The PDK used here is IHP SG13G2 with a modified .lib file: the timing, capacitance and power values were changed, while the .lef, .gds and wire RC files are unchanged. All results below are for the modified .lib, and differ from what the original PDK gives.

`src/rtl/alu_result_buffer.sv`:
```
// ALU result queue: DEPTH-entry first-word-fall-through buffer with per-entry
// zero/neg/carry/overflow flags, sticky misuse flags and a last-result register.
module alu_result_buffer #(
  parameter int unsigned WIDTH = 16,
  parameter int unsigned DEPTH = 4
) (
  input  logic                       clk,
  input  logic                       reset,
  input  logic                       write,
  input  logic [WIDTH-1:0]           in_data,
  input  logic                       in_carry,
  input  logic                       in_overflow,
  output logic                       in_ready,
  input  logic                       read,
  input  logic                       flush,
  output logic                       out_valid,
  output logic [WIDTH-1:0]           out_data,
  output logic [3:0]                 out_flags,
  output logic [WIDTH-1:0]           last_data,
  output logic [$clog2(DEPTH+1)-1:0] count,
  output logic                       push_err,
  output logic                       pop_err
);

  localparam int unsigned PtrW   = $clog2(DEPTH);
  localparam int unsigned CntW   = $clog2(DEPTH + 1);
  localparam int unsigned EntryW = WIDTH + 4;

  logic [EntryW-1:0] r_mem [DEPTH];

  logic [PtrW-1:0]   r_head, w_head_nxt;
  logic [PtrW-1:0]   r_tail, w_tail_nxt;
  logic [CntW-1:0]   r_count, w_count_nxt;
  logic [WIDTH-1:0]  r_last, w_last_nxt;
  logic              r_push_err, w_push_err_nxt;
  logic              r_pop_err, w_pop_err_nxt;

  logic              w_full;
  logic              w_empty;
  logic              w_push;
  logic              w_pop;
  logic [3:0]        w_in_flags;
  logic [EntryW-1:0] w_head_entry;

  // Status comes from registered count only, so ready/valid never depend on write/read.
  assign w_full    = (r_count == CntW'(DEPTH));
  assign w_empty   = (r_count == '0);
  assign in_ready  = ~w_full;
  assign out_valid = ~w_empty;

  // A pop in the same cycle never frees room for a push when full.
  assign w_push = write & ~w_full & ~flush;
  assign w_pop  = read & ~w_empty & ~flush;

  assign w_in_flags = {in_overflow, in_carry, in_data[WIDTH-1], (in_data == '0)};

  always_comb begin
    w_head_nxt     = r_head;
    w_tail_nxt     = r_tail;
    w_count_nxt    = r_count;
    w_last_nxt     = r_last;
    w_push_err_nxt = r_push_err;
    w_pop_err_nxt  = r_pop_err;
    if (flush) begin
      w_head_nxt     = '0;
      w_tail_nxt     = '0;
      w_count_nxt    = '0;
      w_push_err_nxt = 1'b0;
      w_pop_err_nxt  = 1'b0;
    end else begin
      if (w_push) begin
        w_tail_nxt = r_tail + PtrW'(1);
        w_last_nxt = in_data;
      end
      if (w_pop) begin
        w_head_nxt = r_head + PtrW'(1);
      end
      unique case ({w_push, w_pop})
        2'b10:   w_count_nxt = r_count + CntW'(1);
        2'b01:   w_count_nxt = r_count - CntW'(1);
        default: w_count_nxt = r_count;
      endcase
      if (write && w_full) begin
        w_push_err_nxt = 1'b1;
      end
      if (read && w_empty) begin
        w_pop_err_nxt = 1'b1;
      end
    end
  end

  always_ff @(posedge clk or posedge reset) begin
    if (reset) begin
      r_head     <= '0;
      r_tail     <= '0;
      r_count    <= '0;
      r_last     <= '0;
      r_push_err <= 1'b0;
      r_pop_err  <= 1'b0;
    end else begin
      r_head     <= w_head_nxt;
      r_tail     <= w_tail_nxt;
      r_count    <= w_count_nxt;
      r_last     <= w_last_nxt;
      r_push_err <= w_push_err_nxt;
      r_pop_err  <= w_pop_err_nxt;
    end
  end

  // Storage is deliberately left unreset; out_valid qualifies its contents.
  always_ff @(posedge clk) begin
    if (w_push) begin
      r_mem[r_tail] <= {w_in_flags, in_data};
    end
  end

  assign w_head_entry = r_mem[r_head];
  assign out_data     = w_head_entry[WIDTH-1:0];
  assign out_flags    = w_head_entry[EntryW-1 -: 4];
  assign last_data    = r_last;
  assign count        = r_count;
  assign push_err     = r_push_err;
  assign pop_err      = r_pop_err;

endmodule

```
`config.mk`:
```
export PLATFORM = ihp-sg13g2
export DESIGN_NAME = alu_result_buffer
export DESIGN_NICKNAME = d
export VERILOG_FILES = /design/src/rtl/alu_result_buffer.sv
export SDC_FILE = /design/constraint.sdc
export NUM_CORES = 1
export LEC_CHECK = 0
export BUFFER_PORTS_ARGS = -buffer_cell sg13g2_buf_2
export CAP_MARGIN = 20
export CORE_MARGIN = 22
export CORE_UTILIZATION = 50
export DETAILED_ROUTE_END_ITERATION = 6
export GPL_ROUTABILITY_DRIVEN = 0
export LIB_FILES = /design/modified/sg13g2_stdcell_typ_1p20V_25C.lib
export PLACE_DENSITY = 0.78
export SETUP_SLACK_MARGIN = 0.5
export SYNTH_ARGS = -nofsm -noshare
export SYNTH_HDL_FRONTEND = slang
export SYNTH_SLANG_ARGS = --single-unit
```
`constraint.sdc`:
```
create_clock -name clk -period 1.3 [get_ports clk]
set_clock_uncertainty 0.15 [all_clocks]
set_input_delay 0.13 -clock clk [delete_from_list [all_inputs] [get_ports clk]]
set_output_delay 0.13 -clock clk [all_outputs]
set_load 0.01 [all_outputs]
```
`ihp-sg13g2_excerpts/config.mk`:
```
# From ihp-sg13g2/config.mk (excerpt)
# The design's config.mk overrides what is set with ?=.
export DONT_USE_CELLS += \
sg13g2_lgcp_1 \
sg13g2_sighold \
sg13g2_slgcp_1 \
sg13g2_dfrbp_2
export IO_PLACER_V ?= Metal2
export IO_PLACER_H ?= Metal3
export CORE_MARGIN ?= 17.5
export PLACE_DENSITY ?= 0.65
export MIN_ROUTING_LAYER    ?= Metal2
export MAX_ROUTING_LAYER    ?= Metal5
```
`ihp-sg13g2_excerpts/tech.lef`:
```
# From ihp-sg13g2/lef/sg13g2_tech.lef (excerpt)
LAYER Metal2
  TYPE ROUTING ;
  DIRECTION VERTICAL ;
  PITCH 0.48 ;
  WIDTH 0.20 ;
END Metal2
LAYER Metal3
  TYPE ROUTING ;
  DIRECTION HORIZONTAL ;
  PITCH 0.42 ;
  WIDTH 0.20 ;
END Metal3
LAYER Metal4
  TYPE ROUTING ;
  DIRECTION VERTICAL ;
  PITCH 0.48 ;
  WIDTH 0.20 ;
END Metal4
LAYER Metal5
  TYPE ROUTING ;
  DIRECTION HORIZONTAL ;
  PITCH 0.42 ;
  WIDTH 0.20 ;
END Metal5
# From ihp-sg13g2/lef/sg13g2_stdcell.lef (excerpt)
SITE CoreSite
  CLASS CORE ;
  SIZE 0.48 BY 3.78 ;
END CoreSite
```
`ihp-sg13g2_excerpts/setRC.tcl`:
```
# From ihp-sg13g2/setRC.tcl (excerpt)
# kohm/um and pF/um, for estimates until the routed wires are extracted.
set_layer_rc -layer Metal2 -resistance 2.53519E-03 -capacitance 1.69121E-04
set_layer_rc -layer Metal3 -resistance 1.54329E-03 -capacitance 1.82832E-04
set_layer_rc -layer Metal4 -resistance 6.31424E-04 -capacitance 1.66454E-04
set_layer_rc -layer Metal5 -resistance 6.84051E-04 -capacitance 8.57431E-05
set_wire_rc -signal -resistance 2.07259E-03 -capacitance 1.73072E-04
set_wire_rc -clock -resistance 2.48603E-03 -capacitance 1.44812E-04
```
`ihp-sg13g2_excerpts/modified/cells.lib`:
```
/* modified .lib: these are not the original PDK's values */
/* An excerpt, not the whole library; the values are the modified ones that the flow read. Cells:
   for some kinds of gate, the type with the most instances after synthesis (run 1). It also covers
   part of the worst setup path after layout (run 1). Some of that path's arcs have their delay
   table, with only the index points near the path's slews and loads. Where several tables fit an
   arc's edges, the slowest sets its delay; tables that set no delay on this path are left out. The
   other tables are samples, cut to their first index points. Other cells, attributes and tables are
   omitted. */
/* /design/modified/sg13g2_stdcell_typ_1p20V_25C.lib (modified) */
library (sg13g2_stdcell_typ_1p20V_25C) {
  delay_model : table_lookup;
  capacitive_load_unit (1,pf);
  leakage_power_unit : "1pW";
  time_unit : "1ns";
  voltage_unit : "1V";
  input_threshold_pct_fall : 50;
  input_threshold_pct_rise : 50;
  nom_voltage : 1.2;
  output_threshold_pct_fall : 50;
  output_threshold_pct_rise : 50;
  slew_lower_threshold_pct_fall : 20;
  slew_lower_threshold_pct_rise : 20;
  slew_upper_threshold_pct_fall : 80;
  slew_upper_threshold_pct_rise : 80;
  power_lut_template (POWER_7x7ds1) {
    variable_1 : input_transition_time;
    variable_2 : total_output_net_capacitance;
  }
  lu_table_template (TIMING_DELAY_7x7ds1) {
    variable_1 : input_net_transition;
    variable_2 : total_output_net_capacitance;
  }
  power_lut_template (passive_POWER_7x1ds1) {
    variable_1 : input_transition_time;
  }
  cell (sg13g2_a21o_2) {
    area : 14.5152;
    pin (X) {
      direction : "output";
      function : "((A1*A2)+B1)";
      timing () {
        related_pin : "A2";
        timing_sense : positive_unate;
        timing_type : combinational;
        when : "!B1";
        cell_fall (TIMING_DELAY_7x7ds1) {
          index_1 ("0.0186, 0.0966, 0.174");
          index_2 ("0.001, 0.0468");
          values ( \
            "0.13197, 0.213245", \
            "0.165632, 0.246968", \
            "0.191019, 0.273716" \
          );
        }
      }
    }
    pin (A1) {
      direction : "input";
      capacitance : 0.00255088;
    }
    pin (A2) {
      direction : "input";
      capacitance : 0.00254529;
    }
    pin (B1) {
      direction : "input";
      capacitance : 0.00241871;
    }
  }
  cell (sg13g2_a21oi_1) {
    area : 9.072;
    cell_leakage_power : 140.807;
    pin (Y) {
      direction : "output";
      function : "!((A1*A2)+B1)";
    }
    pin (A1) {
      direction : "input";
      capacitance : 0.00265225;
    }
    pin (A2) {
      direction : "input";
      capacitance : 0.00268355;
    }
    pin (B1) {
      direction : "input";
      capacitance : 0.0025329;
    }
  }
  cell (sg13g2_and4_1) {
    area : 14.5152;
    cell_leakage_power : 274.955;
    pin (X) {
      direction : "output";
      function : "(A*B*C*D)";
      timing () {
        related_pin : "A";
        timing_sense : positive_unate;
        timing_type : combinational;
        cell_rise (TIMING_DELAY_7x7ds1) {
          index_1 ("0.0186, 0.0966");
          index_2 ("0.001, 0.0234");
          values ( \
            "0.0694076, 0.119956", \
            "0.0877546, 0.138722" \
          );
        }
      }
    }
    pin (A) {
      direction : "input";
      capacitance : 0.0020617;
    }
    pin (B) {
      direction : "input";
      capacitance : 0.00217134;
    }
    pin (C) {
      direction : "input";
      capacitance : 0.00216734;
    }
    pin (D) {
      direction : "input";
      capacitance : 0.00217426;
    }
  }
  cell (sg13g2_buf_2) {
    area : 9.072;
    cell_leakage_power : 368.536;
    pin (X) {
      direction : "output";
      function : "A";
      internal_power () {
        related_pin : "A";
        rise_power (POWER_7x7ds1) {
          index_1 ("0.0186, 0.0966");
          index_2 ("0.001, 0.0468");
          values ( \
            "0.00553672, 0.0060986", \
            "0.00538582, 0.00580511" \
          );
        }
      }
    }
    pin (A) {
      direction : "input";
      capacitance : 0.00233114;
    }
  }
  cell (sg13g2_buf_8) {
    area : 23.5872;
    pin (X) {
      direction : "output";
      function : "A";
      timing () {
        related_pin : "A";
        timing_sense : positive_unate;
        timing_type : combinational;
        cell_fall (TIMING_DELAY_7x7ds1) {
          index_1 ("0.0186, 0.0966, 0.174");
          index_2 ("0.001, 0.1872, 0.312");
          values ( \
            "0.0371941, 0.0758646, 0.0969382", \
            "0.0591168, 0.0985011, 0.11961", \
            "0.0737128, 0.114374, 0.135492" \
          );
        }
      }
    }
    pin (A) {
      direction : "input";
      capacitance : 0.00762354;
    }
  }
  cell (sg13g2_dfrbpq_1) {
    area : 48.9888;
    cell_leakage_power : 857.667;
    pin (Q) {
      direction : "output";
      function : "IQ";
    }
    pin (CLK) {
      direction : "input";
      capacitance : 0.00321283;
      internal_power () {
        rise_power (passive_POWER_7x1ds1) {
          index_1 ("0.0186, 0.0966");
          values ( \
            "0.0082851, 0.00799537" \
          );
        }
      }
    }
    pin (D) {
      direction : "input";
      capacitance : 0.00164676;
    }
    pin (RESET_B) {
      direction : "input";
      capacitance : 0.00590053;
    }
    ff (IQ,IQN) {
      clear : "RESET_B'";
      clocked_on : "CLK";
      next_state : "D";
    }
  }
  cell (sg13g2_dfrbpq_2) {
    area : 50.8032;
    pin (Q) {
      direction : "output";
      function : "IQ";
      timing () {
        related_pin : "CLK";
        timing_sense : non_unate;
        timing_type : rising_edge;
        cell_rise (TIMING_DELAY_7x7ds1) {
          index_1 ("0.0186, 0.0966");
          index_2 ("0.001, 0.0468, 0.078");
          values ( \
            "0.135658, 0.193788, 0.229071", \
            "0.166073, 0.224196, 0.259452" \
          );
        }
      }
    }
    pin (CLK) {
      direction : "input";
      capacitance : 0.00322371;
    }
    pin (D) {
      direction : "input";
      capacitance : 0.001651;
    }
    pin (RESET_B) {
      direction : "input";
      capacitance : 0.00595164;
    }
    ff (IQ,IQN) {
      clear : "RESET_B'";
      clocked_on : "CLK";
      next_state : "D";
    }
  }
  cell (sg13g2_inv_1) {
    area : 5.4432;
    cell_leakage_power : 114.036;
    pin (Y) {
      direction : "output";
      function : "!(A)";
      timing () {
        related_pin : "A";
        timing_sense : negative_unate;
        timing_type : combinational;
        cell_rise (TIMING_DELAY_7x7ds1) {
          index_1 ("0.0186, 0.0966");
          index_2 ("0.001, 0.0234");
          values ( \
            "0.0178913, 0.0738603", \
            "0.0346551, 0.11082" \
          );
        }
      }
    }
    pin (A) {
      direction : "input";
      capacitance : 0.00249468;
    }
  }
  cell (sg13g2_mux2_1) {
    area : 18.144;
    cell_leakage_power : 256.193;
    pin (X) {
      direction : "output";
      function : "(!S*A0)+(S*A1)";
      timing () {
        related_pin : "S";
        timing_sense : negative_unate;
        timing_type : combinational;
        when : "(A0 * !A1)";
        cell_rise (TIMING_DELAY_7x7ds1) {
          index_1 ("0.0186, 0.0966");
          index_2 ("0.001, 0.0234");
          values ( \
            "0.0936052, 0.149691", \
            "0.120579, 0.176749" \
          );
        }
      }
      internal_power () {
        related_pin : "S";
        rise_power (POWER_7x7ds1) {
          index_1 ("0.0186, 0.0966");
          index_2 ("0.001, 0.0234");
          values ( \
            "0.00680758, 0.00709303", \
            "0.00673907, 0.00701005" \
          );
        }
      }
    }
    pin (A0) {
      direction : "input";
      capacitance : 0.00325324;
    }
    pin (A1) {
      direction : "input";
      capacitance : 0.00337499;
    }
    pin (S) {
      direction : "input";
      capacitance : 0.00590886;
    }
  }
  cell (sg13g2_nand2_1) {
    area : 7.2576;
    cell_leakage_power : 172.241;
    pin (Y) {
      direction : "output";
      function : "!(A*B)";
      timing () {
        related_pin : "A";
        timing_sense : negative_unate;
        timing_type : combinational;
        cell_rise (TIMING_DELAY_7x7ds1) {
          index_1 ("0.0186, 0.0966");
          index_2 ("0.001, 0.0234, 0.039");
          values ( \
            "0.020219, 0.0773057, 0.115785", \
            "0.038898, 0.115267, 0.155119" \
          );
        }
      }
    }
    pin (A) {
      direction : "input";
      capacitance : 0.00317452;
    }
    pin (B) {
      direction : "input";
      capacitance : 0.00327593;
    }
  }
  cell (sg13g2_nor2_2) {
    area : 10.8864;
    pin (Y) {
      direction : "output";
      function : "!(A+B)";
      timing () {
        related_pin : "B";
        timing_sense : negative_unate;
        timing_type : combinational;
        cell_fall (TIMING_DELAY_7x7ds1) {
          index_1 ("0.0186, 0.0966");
          index_2 ("0.001, 0.0234");
          values ( \
            "0.012447, 0.0299946", \
            "0.024339, 0.0548414" \
          );
        }
      }
    }
    pin (A) {
      direction : "input";
      capacitance : 0.00748628;
    }
    pin (B) {
      direction : "input";
      capacitance : 0.00722957;
    }
  }
  cell (sg13g2_nor4_1) {
    area : 10.8864;
    cell_leakage_power : 193.538;
    pin (Y) {
      direction : "output";
      function : "!(A+B+C+D)";
    }
    pin (A) {
      direction : "input";
      capacitance : 0.00385291;
    }
    pin (B) {
      direction : "input";
      capacitance : 0.00387387;
    }
    pin (C) {
      direction : "input";
      capacitance : 0.00383431;
    }
    pin (D) {
      direction : "input";
      capacitance : 0.00365404;
    }
  }
  cell (sg13g2_or2_1) {
    area : 9.072;
    cell_leakage_power : 175.789;
    pin (X) {
      direction : "output";
      function : "(A+B)";
    }
    pin (A) {
      direction : "input";
      capacitance : 0.00313531;
    }
    pin (B) {
      direction : "input";
      capacitance : 0.00291734;
    }
  }
  cell (sg13g2_or4_1) {
    area : 14.5152;
    pin (X) {
      direction : "output";
      function : "(A+B+C+D)";
      timing () {
        related_pin : "D";
        timing_sense : positive_unate;
        timing_type : combinational;
        cell_fall (TIMING_DELAY_7x7ds1) {
          index_1 ("0.0186, 0.0966");
          index_2 ("0.001, 0.0234");
          values ( \
            "0.153382, 0.247909", \
            "0.181568, 0.276481" \
          );
        }
      }
    }
    pin (A) {
      direction : "input";
      capacitance : 0.00328657;
    }
    pin (B) {
      direction : "input";
      capacitance : 0.00317138;
    }
    pin (C) {
      direction : "input";
      capacitance : 0.00312978;
    }
    pin (D) {
      direction : "input";
      capacitance : 0.00302551;
    }
  }
  cell (sg13g2_tiehi) {
    area : 7.2576;
    cell_leakage_power : 132.391;
    pin (L_HI) {
      direction : "output";
      function : "1";
    }
  }
  cell (sg13g2_xnor2_1) {
    area : 14.5152;
    cell_leakage_power : 373.953;
    pin (Y) {
      direction : "output";
      function : "!(A^B)";
      timing () {
        related_pin : "A";
        timing_sense : non_unate;
        timing_type : combinational;
        cell_rise (TIMING_DELAY_7x7ds1) {
          index_1 ("0.0186, 0.0966, 0.174");
          index_2 ("0.001, 0.0234, 0.039");
          values ( \
            "0.0402531, 0.137947, 0.204497", \
            "0.060634, 0.161751, 0.22857", \
            "0.0732949, 0.182312, 0.249708" \
          );
        }
      }
    }
    pin (A) {
      direction : "input";
      capacitance : 0.00725211;
    }
    pin (B) {
      direction : "input";
      capacitance : 0.00656392;
    }
  }
}
```
(results with the modified .lib)
The excerpt's cells in the synthesized netlist (run 1)

Cells by type:

| library cell                  | count | area (um^2) |
|---|---|---|
| dfrbpq_1                      | 101   | 4,947.9 |
| mux2_1                        | 92    | 1,669.2 |
| buf_2                         | 8     | 72.6 |
| nor4_1                        | 6     | 65.3 |
| a21oi_1                       | 6     | 54.4 |
| inv_1                         | 5     | 27.2 |
| xnor2_1                       | 3     | 43.5 |
| nand2_1                       | 3     | 21.8 |
| and4_1                        | 2     | 29.0 |
| nor2_2                        | 2     | 21.8 |
| or2_1                         | 2     | 18.1 |
| buf_8                         | 1     | 23.6 |
| a21o_2                        | 1     | 14.5 |
| or4_1                         | 1     | 14.5 |
| tiehi                         | 1     | 7.3 |
| types not in the excerpt (13) | 49    | 1,035.9 |
| total                         | 283   | 8,066.7 |

Cell delays on the worst setup path of the routed design (run 1)

Extracted parasitics: loads include the wires, and delays are computed at the effective capacitance, not at the whole load.

Path kind: register to register
Launch clock arrival: 0.1832 ns

Arcs:

| library cell | timing arc | edge in and out | input wire delay (ns) | slew at the input (ns) | load capacitance (pF) | arc delay (ns) |
|---|---|---|---|---|---|---|
| dfrbpq_2     | CLK to Q   | rise to rise    | 0.0000                | 0.0207                 | 0.0178                | 0.1576 |
| nor2_2       | B to Y     | rise to fall    | 0.0004                | 0.0394                 | 0.0089                | 0.0230 |
| a21o_2       | A2 to X    | fall to fall    | 0.0001                | 0.0166                 | 0.0113                | 0.1493 |
| or4_1        | D to X     | fall to fall    | 0.0001                | 0.0440                 | 0.0129                | 0.2128 |
| buf_2        | A to X     | fall to fall    | 0.0002                | 0.0797                 | 0.0087                | 0.0590 |
| buf_8        | A to X     | fall to fall    | 0.0001                | 0.0165                 | 0.0566                | 0.0475 |
| mux2_1       | S to X     | fall to rise    | 0.0012                | 0.0211                 | 0.0041                | 0.1023 |

Data arrival time: 0.9369 ns
Required time: 1.2377 ns
Path slack: 0.3008 ns

(results with the modified .lib)
==> results.cfg, run 1 <==
[die]
core_region_area_um2 = 15800
tap_cells = 0
rows = 33
ios = 66
die_x_um = 171
fp.dieArea_um2 = 29200
start_util_pct = 51.0
die_y_um = 171

[route]
dr.pass1.iters = 4
via_per_inst = 5.72
wl_mm = 16.2
via_count = 2999
route.detailed.wl_per_inst_um = 31.0
drt-initial-drc-count = 122
drc_errors = 0
ant_nets = 0

[synth]
synth.largest_area_cell = dfrbpq_1
syn_avg_cell_area_um2 = 28.5
seq_area_frac_synth_pct = 61.3
syn-cell-area_um2 = 8070
ys_seq_elements = 101
yosys_warnings = 1
synth.top_cell.area_share_pct = 61.3
synth_area_leaders = dfrbpq_1 (61%), mux2_1 (21%), mux4_1 (9.0%)
syn_inst = 283
synth_cell_types = 28

[layout]
layout_commonest_cell = dfrbpq_1
n_fill_cell = 597
layout_common_cells = dfrbpq_1 (95), mux2_1 (92), buf_2 (81)
diodes = 0
layout-drive-gt1-share_pct = 31.1
area_delta_synth_final_pct = 38.9
design_area_um2 = 11200
final_net_count = 534

[setup_path]
r2r-end = r_mem[0][7]
r2r_cells = 6
crit_type = reg2reg
cp.arrival_ps = 940
reg2reg_setup_slack_ps = 300
required_ps = 1240
cp-end-kind = flop
timing.rr.start = count[0]
critPathMaxFanout = 7
cp-start-kind = flop

[timing]
finalCriticalPeriod_ps = 999
tns_ps = 0
maxSlewViolCount = 0
max_slew_margin_pct = 93.6
post-route-period-util_pct = 76.9
worst_pin_slew_ps = 161
rsz0062_at_grt = true
setup_viol = 0
hold_violations = 0
drv_fanout = 1
timing.fmax_mhz = 1000

[global_route]
antenna_found_initial = 0
grt_pass1_wl_mm = 23.5
metal4_usage_pct = 0.141
grt_max_degree = 17
grt_usage_pct = 7.46
grt.metal2_usage_pct = 19.7
overflow = 0
metal3_usage_pct = 11.1
grt_pass1_vias = 3204
grt.busiest_layer = Metal2

[outcome]
failed_checks = fanout limit
status = finished with violations

[pwr]
power.density_nw_per_um2 = 604
leakage_nw = 826
peakVddDrop_mv = 7.23

[clocking]
clk_latency_ps = 180
htree_levels = 4
cts-buffers-inserted = 17
cts_tree = built
path_clk_slew_ps = 20
cts-root-buf = buf_4
cts.sinks = 101
cts.path.max_buffers = 2

[min_path]
hold-path-endpoint = r_head[1]
min_path_cells = 4
hp-class = in2reg
hold_path_startpoint = read

[placement]
port_buffers = 65
dp_hpwl_mm = 10.4
placed_area_um2 = 9210

[run]
drv_cap = 0
critical path, cell delays in order, from the launching register on:
cell      delay (ps)
dfrbpq_2         160
nor2_2            20
a21o_2           150
or4_1            210
buf_2             60
buf_8             50
mux2_1           100
cell type report:
| class | count | area [µm²] | area share, % |
|---|---|---|---|
| clock buffer | 32 | 581 | 5.18 |
| inverter | 5 | 30.8 | 0.275 |
| multi-input combinational | 157 | 2910 | 26.0 |
| sequential | 101 | 4960 | 44.3 |
| tie | 76 | 552 | 4.92 |
| timing repair buffer | 153 | 2170 | 19.4 |
kinds of logic after synthesis:
kind of cell	share of synthesized area [%]
mux	29.7
flops	61.3
simple gates	3.71
buf+inv	2.99
compound gates	1.30
xor+xnor	0.900
other cells	0.0900
flip-flops by register name (all words and copies together), names as in the netlist:
name       cells
count          3
r_mem         76
r_tail         2
last_data     16
pop_err        1
push_err       1
r_head         2
per-stage QoR:
stage / setup slack [ps] / instances / hold slack (ps) / utilization [%] / power [mW]
2_1_floorplan: 291 / 358 / 84.4 / - / 4.70
3_3_place_gp: 206 / 431 / 79.8 / 58.3 / 5.02
3_5_place_dp: 203 / 431 / 79.5 / 58.3 / 5.06
4_1_cts: 285 / 511 / 1.36 / 68.6 / 6.71
5_1_grt: 270 / 524 / -5.66 / 70.9 / 7.05
6_report: 301 / 524 / 14.9 / 70.9 / 6.77
cell usage after synthesis (all sizes together):
| master | instances |
|---|---|
| nand3b | 1 |
| mux4 | 19 |
| buf | 19 |
| nor2b | 2 |
| or2 | 2 |
| nand3 | 2 |
| a21o | 1 |
| mux2 | 92 |
| xor2 | 2 |
| inv | 5 |
| nor4 | 6 |
| tiehi | 1 |
| dfrbpq | 101 |
| nor3 | 2 |
| a21oi | 7 |
| xnor2 | 3 |
| nor2 | 8 |
| or4 | 1 |
| a22oi | 2 |
| and4 | 2 |
| nand2 | 3 |
| nand2b | 2 |
per-layer routing:
layer / wire [µm] / part of all wire, %
Metal2: 9210 / 57
Metal3: 6590 / 41
Metal4: 436 / 2.7
Metal5: 0 / 0
power breakdown:
group | switching (mW) | internal (mW)
clock network | 0.847 | 0.719
logic | 0.489 | 0.585
registers | 0.277 | 3.85
worst max-delay path by stage:
| stage | start | endpoint |
|---|---|---|
| after floorplan | count[0] | r_mem[0][10] |
| after global placement | write | r_mem[2][2] |
| after detailed placement | write | r_mem[1][17] |
| after CTS | count[0] | r_mem[0][7] |
| after global routing | count[0] | r_mem[0][7] |
| final | count[0] | r_mem[0][7] |
repair_timing:
| action | in CTS | in global routing |
|---|---|---|
| setup endpoints to repair | 117 | 122 |
| setup buffers | 28 | 12 |
| pin swaps | 6 | 13 |
| hold buffers | 20 | 1 |
| resized for setup | 68 | 39 |
| endpoints found under the hold margin | 91 | 3 |
Power figures use the tool's default switching activity.
==> inputs of run 2 (changes only) <==
--- a/config.mk
+++ b/config.mk
@@ -5,6 +5,7 @@
 export SDC_FILE = /design/constraint.sdc
 export NUM_CORES = 1
 export LEC_CHECK = 0
+export ABC_AREA = 1
 export BUFFER_PORTS_ARGS = -buffer_cell sg13g2_buf_2
 export CAP_MARGIN = 20
 export CORE_MARGIN = 22
==> constraint.sdc (replaced) <==
create_clock -name clk -period 1 [get_ports clk]
set_clock_uncertainty 0.15 [all_clocks]
set_input_delay 0.1 -clock clk [delete_from_list [all_inputs] [get_ports clk]]
set_output_delay 0.1 -clock clk [all_outputs]
set_load 0.01 [all_outputs]
(results with the modified .lib)
==> results.cfg, run 2 <==
[placement]
dp_cells = 667
pre_cts_ws_ps = 21.7
port_buffers = 65
dp_hpwl_mm = 13.1

[global_route]
metal3_usage_pct = 13.6
metal4_usage_pct = 0.815
grt_pass1_wl_mm = 34.1
grt_pass1_vias = 4634
grt_usage_pct = 10.4
grt_max_degree = 17
grt.busiest_layer = Metal2
overflow = 0
grt.metal2_usage_pct = 29.5
antenna_found_initial = 0

[layout]
regMostFlops = r_mem
diodes = 0
largest_reg_flops = 76
n_fill_cell = 357
layout_commonest_cell = buf_8
area_delta_synth_final_pct = 73.8
postLayoutCoreUtil_pct = 89.6
final_net_count = 838
layout-drive-gt1-share_pct = 51.5
instances_no_fill = 824
layout_common_cells = buf_8 (92), buf_2 (81), dfrbpq_1 (80)

[setup_path]
cp.arrival_ps = 790
critPathMaxFanout = 5
required_ps = 750
crit_type = reg2out
cp-start-kind = flop
cp-end-kind = output port

[pwr]
peakVddDrop_mv = 10.2
p_comb_share_pct = 28.6
p_sw_share_pct = 34.6
p_int_mw = 7.36
power.density_nw_per_um2 = 787
p_switching_mw = 3.90
leakage_nw = 577
pwr-share-clk_pct = 18.8
p_seq_share_pct = 52.6

[synth]
syn_inst = 484
seq_area_frac_synth_pct = 60.1
yosys_warnings = 1
syn-cell-area_um2 = 8240
synth_area_leaders = dfrbpq_1 (60%), a21oi_1 (8.3%), nand2_1 (8.2%)
synth_flop_cell = dfrbpq_1
synth.most_common_cell = dfrbpq_1
synth.top_cell.area_share_pct = 60.1
synth.largest_area_cell = dfrbpq_1
synth_common_cells = dfrbpq_1 (101), nand2_1 (93), a21oi_1 (75), o21ai_1 (50), nor2_1 (42)
synth_cell_types = 26
ys_seq_elements = 101
syn_avg_cell_area_um2 = 17.0

[timing]
max_slew_margin_pct = 92.0
maxSlewViolCount = 0
drv_fanout = 1
timing.fmax_mhz = 961
layout_setup_ws_ps = -40.2
post-route-period-util_pct = 104
setup_viol = 17
fin_hold_ws_ps = -94.9
worst_pin_slew_ps = 200
finalCriticalPeriod_ps = 1040
hold_violations = 16
rsz0062_at_grt = true

[outcome]
failed_checks = hold timing, fanout limit, setup timing
status = finished with violations

[clocking]
clk_latency_ps = 180
cts.path.max_buffers = 2
cts_tree = built
cts-root-buf = buf_4
htree_levels = 4
cts-buffers-inserted = 17
path_clk_slew_ps = 20
cts.sinks = 101

[route]
ant_nets = 0
via_per_inst = 6.58
drc_errors = 0
via_count = 5419
route.detailed.wl_per_inst_um = 37.3
dr.pass1.iters = 4
wl_mm = 30.8
drt-initial-drc-count = 674

[min_path]
hp-class = in2reg

[die]
tap_cells = 0
core_region_area_um2 = 16000
rows = 33
ios = 66
fp.dieArea_um2 = 29700
die_x_um = 172
start_util_pct = 51.5
die_y_um = 172

[run]
drv_cap = 0
## run 2: cell count changes in the layout (fill, tap and decap cells not counted), moves of 39 or more
cell / before / now
buf_8: 37 / 92
a21oi_2: 3 / 72
nand2_2: 1 / 55
buf_1: 20 / 78
o21ai_1: 0 / 50
mux2_1: 92 / 12
nand2_1: 2 / 41
## run 2: timing repair
action | 4_1_cts | 5_1_grt
pin swaps | 34 | 44
resized for setup | 263 | 149
setup buffers | 66 | 63
hold endpoints to repair | 19 | 17
endpoints found under the setup margin | 144 | 144
## run 2: critical path, stage by stage, from the launching register on
cell and delay (ps):
dfrbpq_2 170, buf_2 50, buf_8 50, buf_8 40, buf_1 50, a21oi_2 50
a22oi_1 130, buf_2 70
## run 2: layer usage
metal / routed length, µm / up-vias
Metal3: 11300 / 464
Metal5: 25 / -
Metal1: - / 2302
Metal4: 3920 / 8
Metal2: 15500 / 2645
## run 2: path summary, 6_finish.rpt
kind	from	endpoint	slack, ps	cells after the start
setup / recovery	r_head[0]	out_data[13]	-40	7
min in group asynchronous	reset	r_tail[0]	-40	2
setup reg to reg	count[1]	r_mem[3][2]	-30	10
hold / removal	flush	count[1]	-90	2
max in group asynchronous	reset	last_data[3]	560	3
hold reg to reg	r_mem[2][11]	r_mem[2][11]	100	2
## run 2: power groups by stage
stage,registers (mW),logic [mW],clock network [mW]
2_1_floorplan,5.60,1.18,0
3_3_place_gp,5.66,1.65,0
3_5_place_dp,5.70,1.75,0
4_1_cts,5.77,2.37,2.01
5_1_grt,5.99,3.44,2.24
6_report,5.93,3.22,2.12
## run 2: kinds of logic (layout without fill, tap and decap cells)
| family | count (synthesis) | in the layout | synth area share, % |
|---|---|---|---|
| compound gates | 144 | 144 | 16.3 |
| buf+inv | 62 | 327 | 5.42 |
| flops | 101 | 101 | 60.1 |
| mux | 12 | 12 | 2.64 |
| other cells | 1 | 76 | 0.0881 |
| simple gates | 164 | 164 | 15.5 |
## run 2: stage by stage
stage	power, mW	TNS, ps	cell area (µm²)	hold WS (ps)
global route	11.7	-2430	14300	-119
global placement	7.31	0	9870	64.1
finish	11.3	-379	14300	-94.9
floorplan	6.77	0	9280	49.3
CTS	10.1	0	12600	-114
detailed placement	7.45	0	9870	65.9
## run 2: final cells by class
class	instances	area (µm²)	share of cell area, %
Timing Repair Buffer	268	4410	30.8
Multi-Input combinational cell	320	3600	25.2
Inverter	31	221	1.55
Clock buffer	28	552	3.85
Tie cell	76	552	3.85
Sequential cell	101	4990	34.8
==> inputs of run 3 (changes only) <==
--- a/config.mk
+++ b/config.mk
@@ -6,14 +6,14 @@
 export NUM_CORES = 1
 export LEC_CHECK = 0
 export ABC_AREA = 1
-export BUFFER_PORTS_ARGS = -buffer_cell sg13g2_buf_2
 export CAP_MARGIN = 20
 export CORE_MARGIN = 22
 export CORE_UTILIZATION = 50
 export DETAILED_ROUTE_END_ITERATION = 6
+export DONT_BUFFER_PORTS = 1
 export GPL_ROUTABILITY_DRIVEN = 0
 export LIB_FILES = /design/modified/sg13g2_stdcell_typ_1p20V_25C.lib
-export PLACE_DENSITY = 0.78
+export PLACE_DENSITY = 0.73
 export SETUP_SLACK_MARGIN = 0.5
 export SYNTH_ARGS = -nofsm -noshare
 export SYNTH_HDL_FRONTEND = slang
(results with the modified .lib)
==> results.cfg, run 3 (synthesis results as in run 2) <==
[outcome]
status = finished with violations
failed_checks = hold timing, fanout limit

[pwr]
p_switching_mw = 3.16
pwr-share-clk_pct = 19.8
p_int_mw = 7.04
p_seq_share_pct = 57.5
leakage_nw = 746
p_sw_share_pct = 31.0
peakVddDrop_mv = 10.2
p_comb_share_pct = 22.7
power.density_nw_per_um2 = 831
power_mw = 10.2

[timing]
drv_fanout = 1
worst_pin_slew_ps = 185
tns_ps = 0
timing.fmax_mhz = 1020
maxSlewViolCount = 0
finalCriticalPeriod_ps = 982
layout_setup_ws_ps = 17.6
setup_viol = 0
rsz0062_at_grt = true
fin_hold_ws_ps = -188
hold_violations = 56
post-route-period-util_pct = 98.2
max_slew_margin_pct = 92.6

[clocking]
cts-root-buf = buf_4
clk_latency_ps = 180
cts.sinks = 101
cts.path.max_buffers = 2
cts_hold_buf = 3
cts_tree = built
htree_levels = 4
path_clk_slew_ps = 20
cts-buffers-inserted = 17

[global_route]
overflow = 0
grt_pass1_wl_mm = 28.2
grt_usage_pct = 8.60
grt_pass1_vias = 4121
antenna_found_initial = 0
grt_max_degree = 17

[layout]
regMostFlops = r_mem
final_net_count = 729
largest_reg_flops = 76
multi_input_area_um2 = 3480
layout_commonest_cell = dfrbpq_1
final-seq-area_um2 = 4990
layout-drive-gt1-share_pct = 43.1
layout_common_cells = dfrbpq_1 (78), tiehi (76), a21oi_2 (63)
n_fill_cell = 555
area_delta_synth_final_pct = 49.1
diodes = 0
design_area_um2 = 12300
postLayoutCoreUtil_pct = 76.8

[route]
wl_metal3_mm = 8.12
dr.pass1.iters = 4
drt-initial-drc-count = 228
via_count = 4254
dr.max_layer_used = Metal5
drc_errors = 0
ant_nets = 0
via_per_inst = 5.95
route.detailed.wl_per_inst_um = 27.8
wl_metal2_mm = 10.7
wl_mm = 19.9
metal4_length_mm = 1.02

[die]
core_region_area_um2 = 16000
ios = 66
die_x_um = 172
rows = 33
fp.dieArea_um2 = 29700
die_y_um = 172
start_util_pct = 51.5
tap_cells = 0

[placement]
port_buffers = 0
pre_cts_ws_ps = 19.3
placed_area_um2 = 9470
dp_hpwl_mm = 12.2

[setup_path]
required_ps = 750
cp-start-kind = flop
crit_type = reg2out
critPathMaxFanout = 8
cp-end-kind = output port
cp.arrival_ps = 730

[run]
drv_cap = 0

[min_path]
hp-class = in2reg
[run 3: metrics by stage]
step	cells	hold WS (ps)
after floorplan	559	49.3
after global placement	622	-0.277
after detailed placement	622	0.630
after CTS	699	-193
after global routing	715	-199
final	715	-188
[run 3: power by group through the flow]
stage	Clock (mW)	Sequential, mW	Combinational [mW]
2_1_floorplan	0	5.60	1.18
3_3_place_gp	0	5.72	1.51
3_5_place_dp	0	5.75	1.57
4_1_cts	2.02	5.83	2.07
5_1_grt	2.17	5.95	2.56
6_report	2.02	5.87	2.31
[run 3: critical path, stage by stage, from the launching register on]
cell      delay, ps
dfrbpq_2        160
buf_4            50
inv_8            30
buf_16           50
buf_8            40
nand2_1          50
a22oi_1         100
buf_2            70
[run 3: per-layer routing]
| layer | up-vias | global-route usage (%) |
|---|---|---|
| Metal2 | 2003 | 22.5 |
| Metal3 | 148 | 12.9 |
| Metal5 | - | 0 |
| Metal1 | 2098 | - |
| Metal4 | 5 | 0.172 |
[run 3: final cells by class]
cell class,count,share of cell area [%]
sequential,101,40.6
multi-input combinational,320,28.3
timing repair buffer,159,20.3
clock buffer,28,4.49
tie,76,4.49
inverter,31,1.80
[run 3: worst paths after layout]
kind | start | to | slack, ps | cells past startpoint
hold reg to reg | r_mem[2][11] | r_mem[2][11] | 90 | 2
setup reg to reg | count[1] | r_mem[3][12] | 20 | 9
min in group asynchronous | reset | push_err | -10 | 2
hold / removal | flush | count[2] | -190 | 1
setup / recovery | r_head[0] | out_data[12] | 20 | 7
max in group asynchronous | reset | last_data[12] | 500 | 2
[run 3: timing repair]
action | CTS | global route
setup buffers | 46 | 16
hold endpoints to repair | 84 | 45
setup endpoints to repair | 144 | 144
resized for setup | 247 | 43
pin swaps | 36 | 31
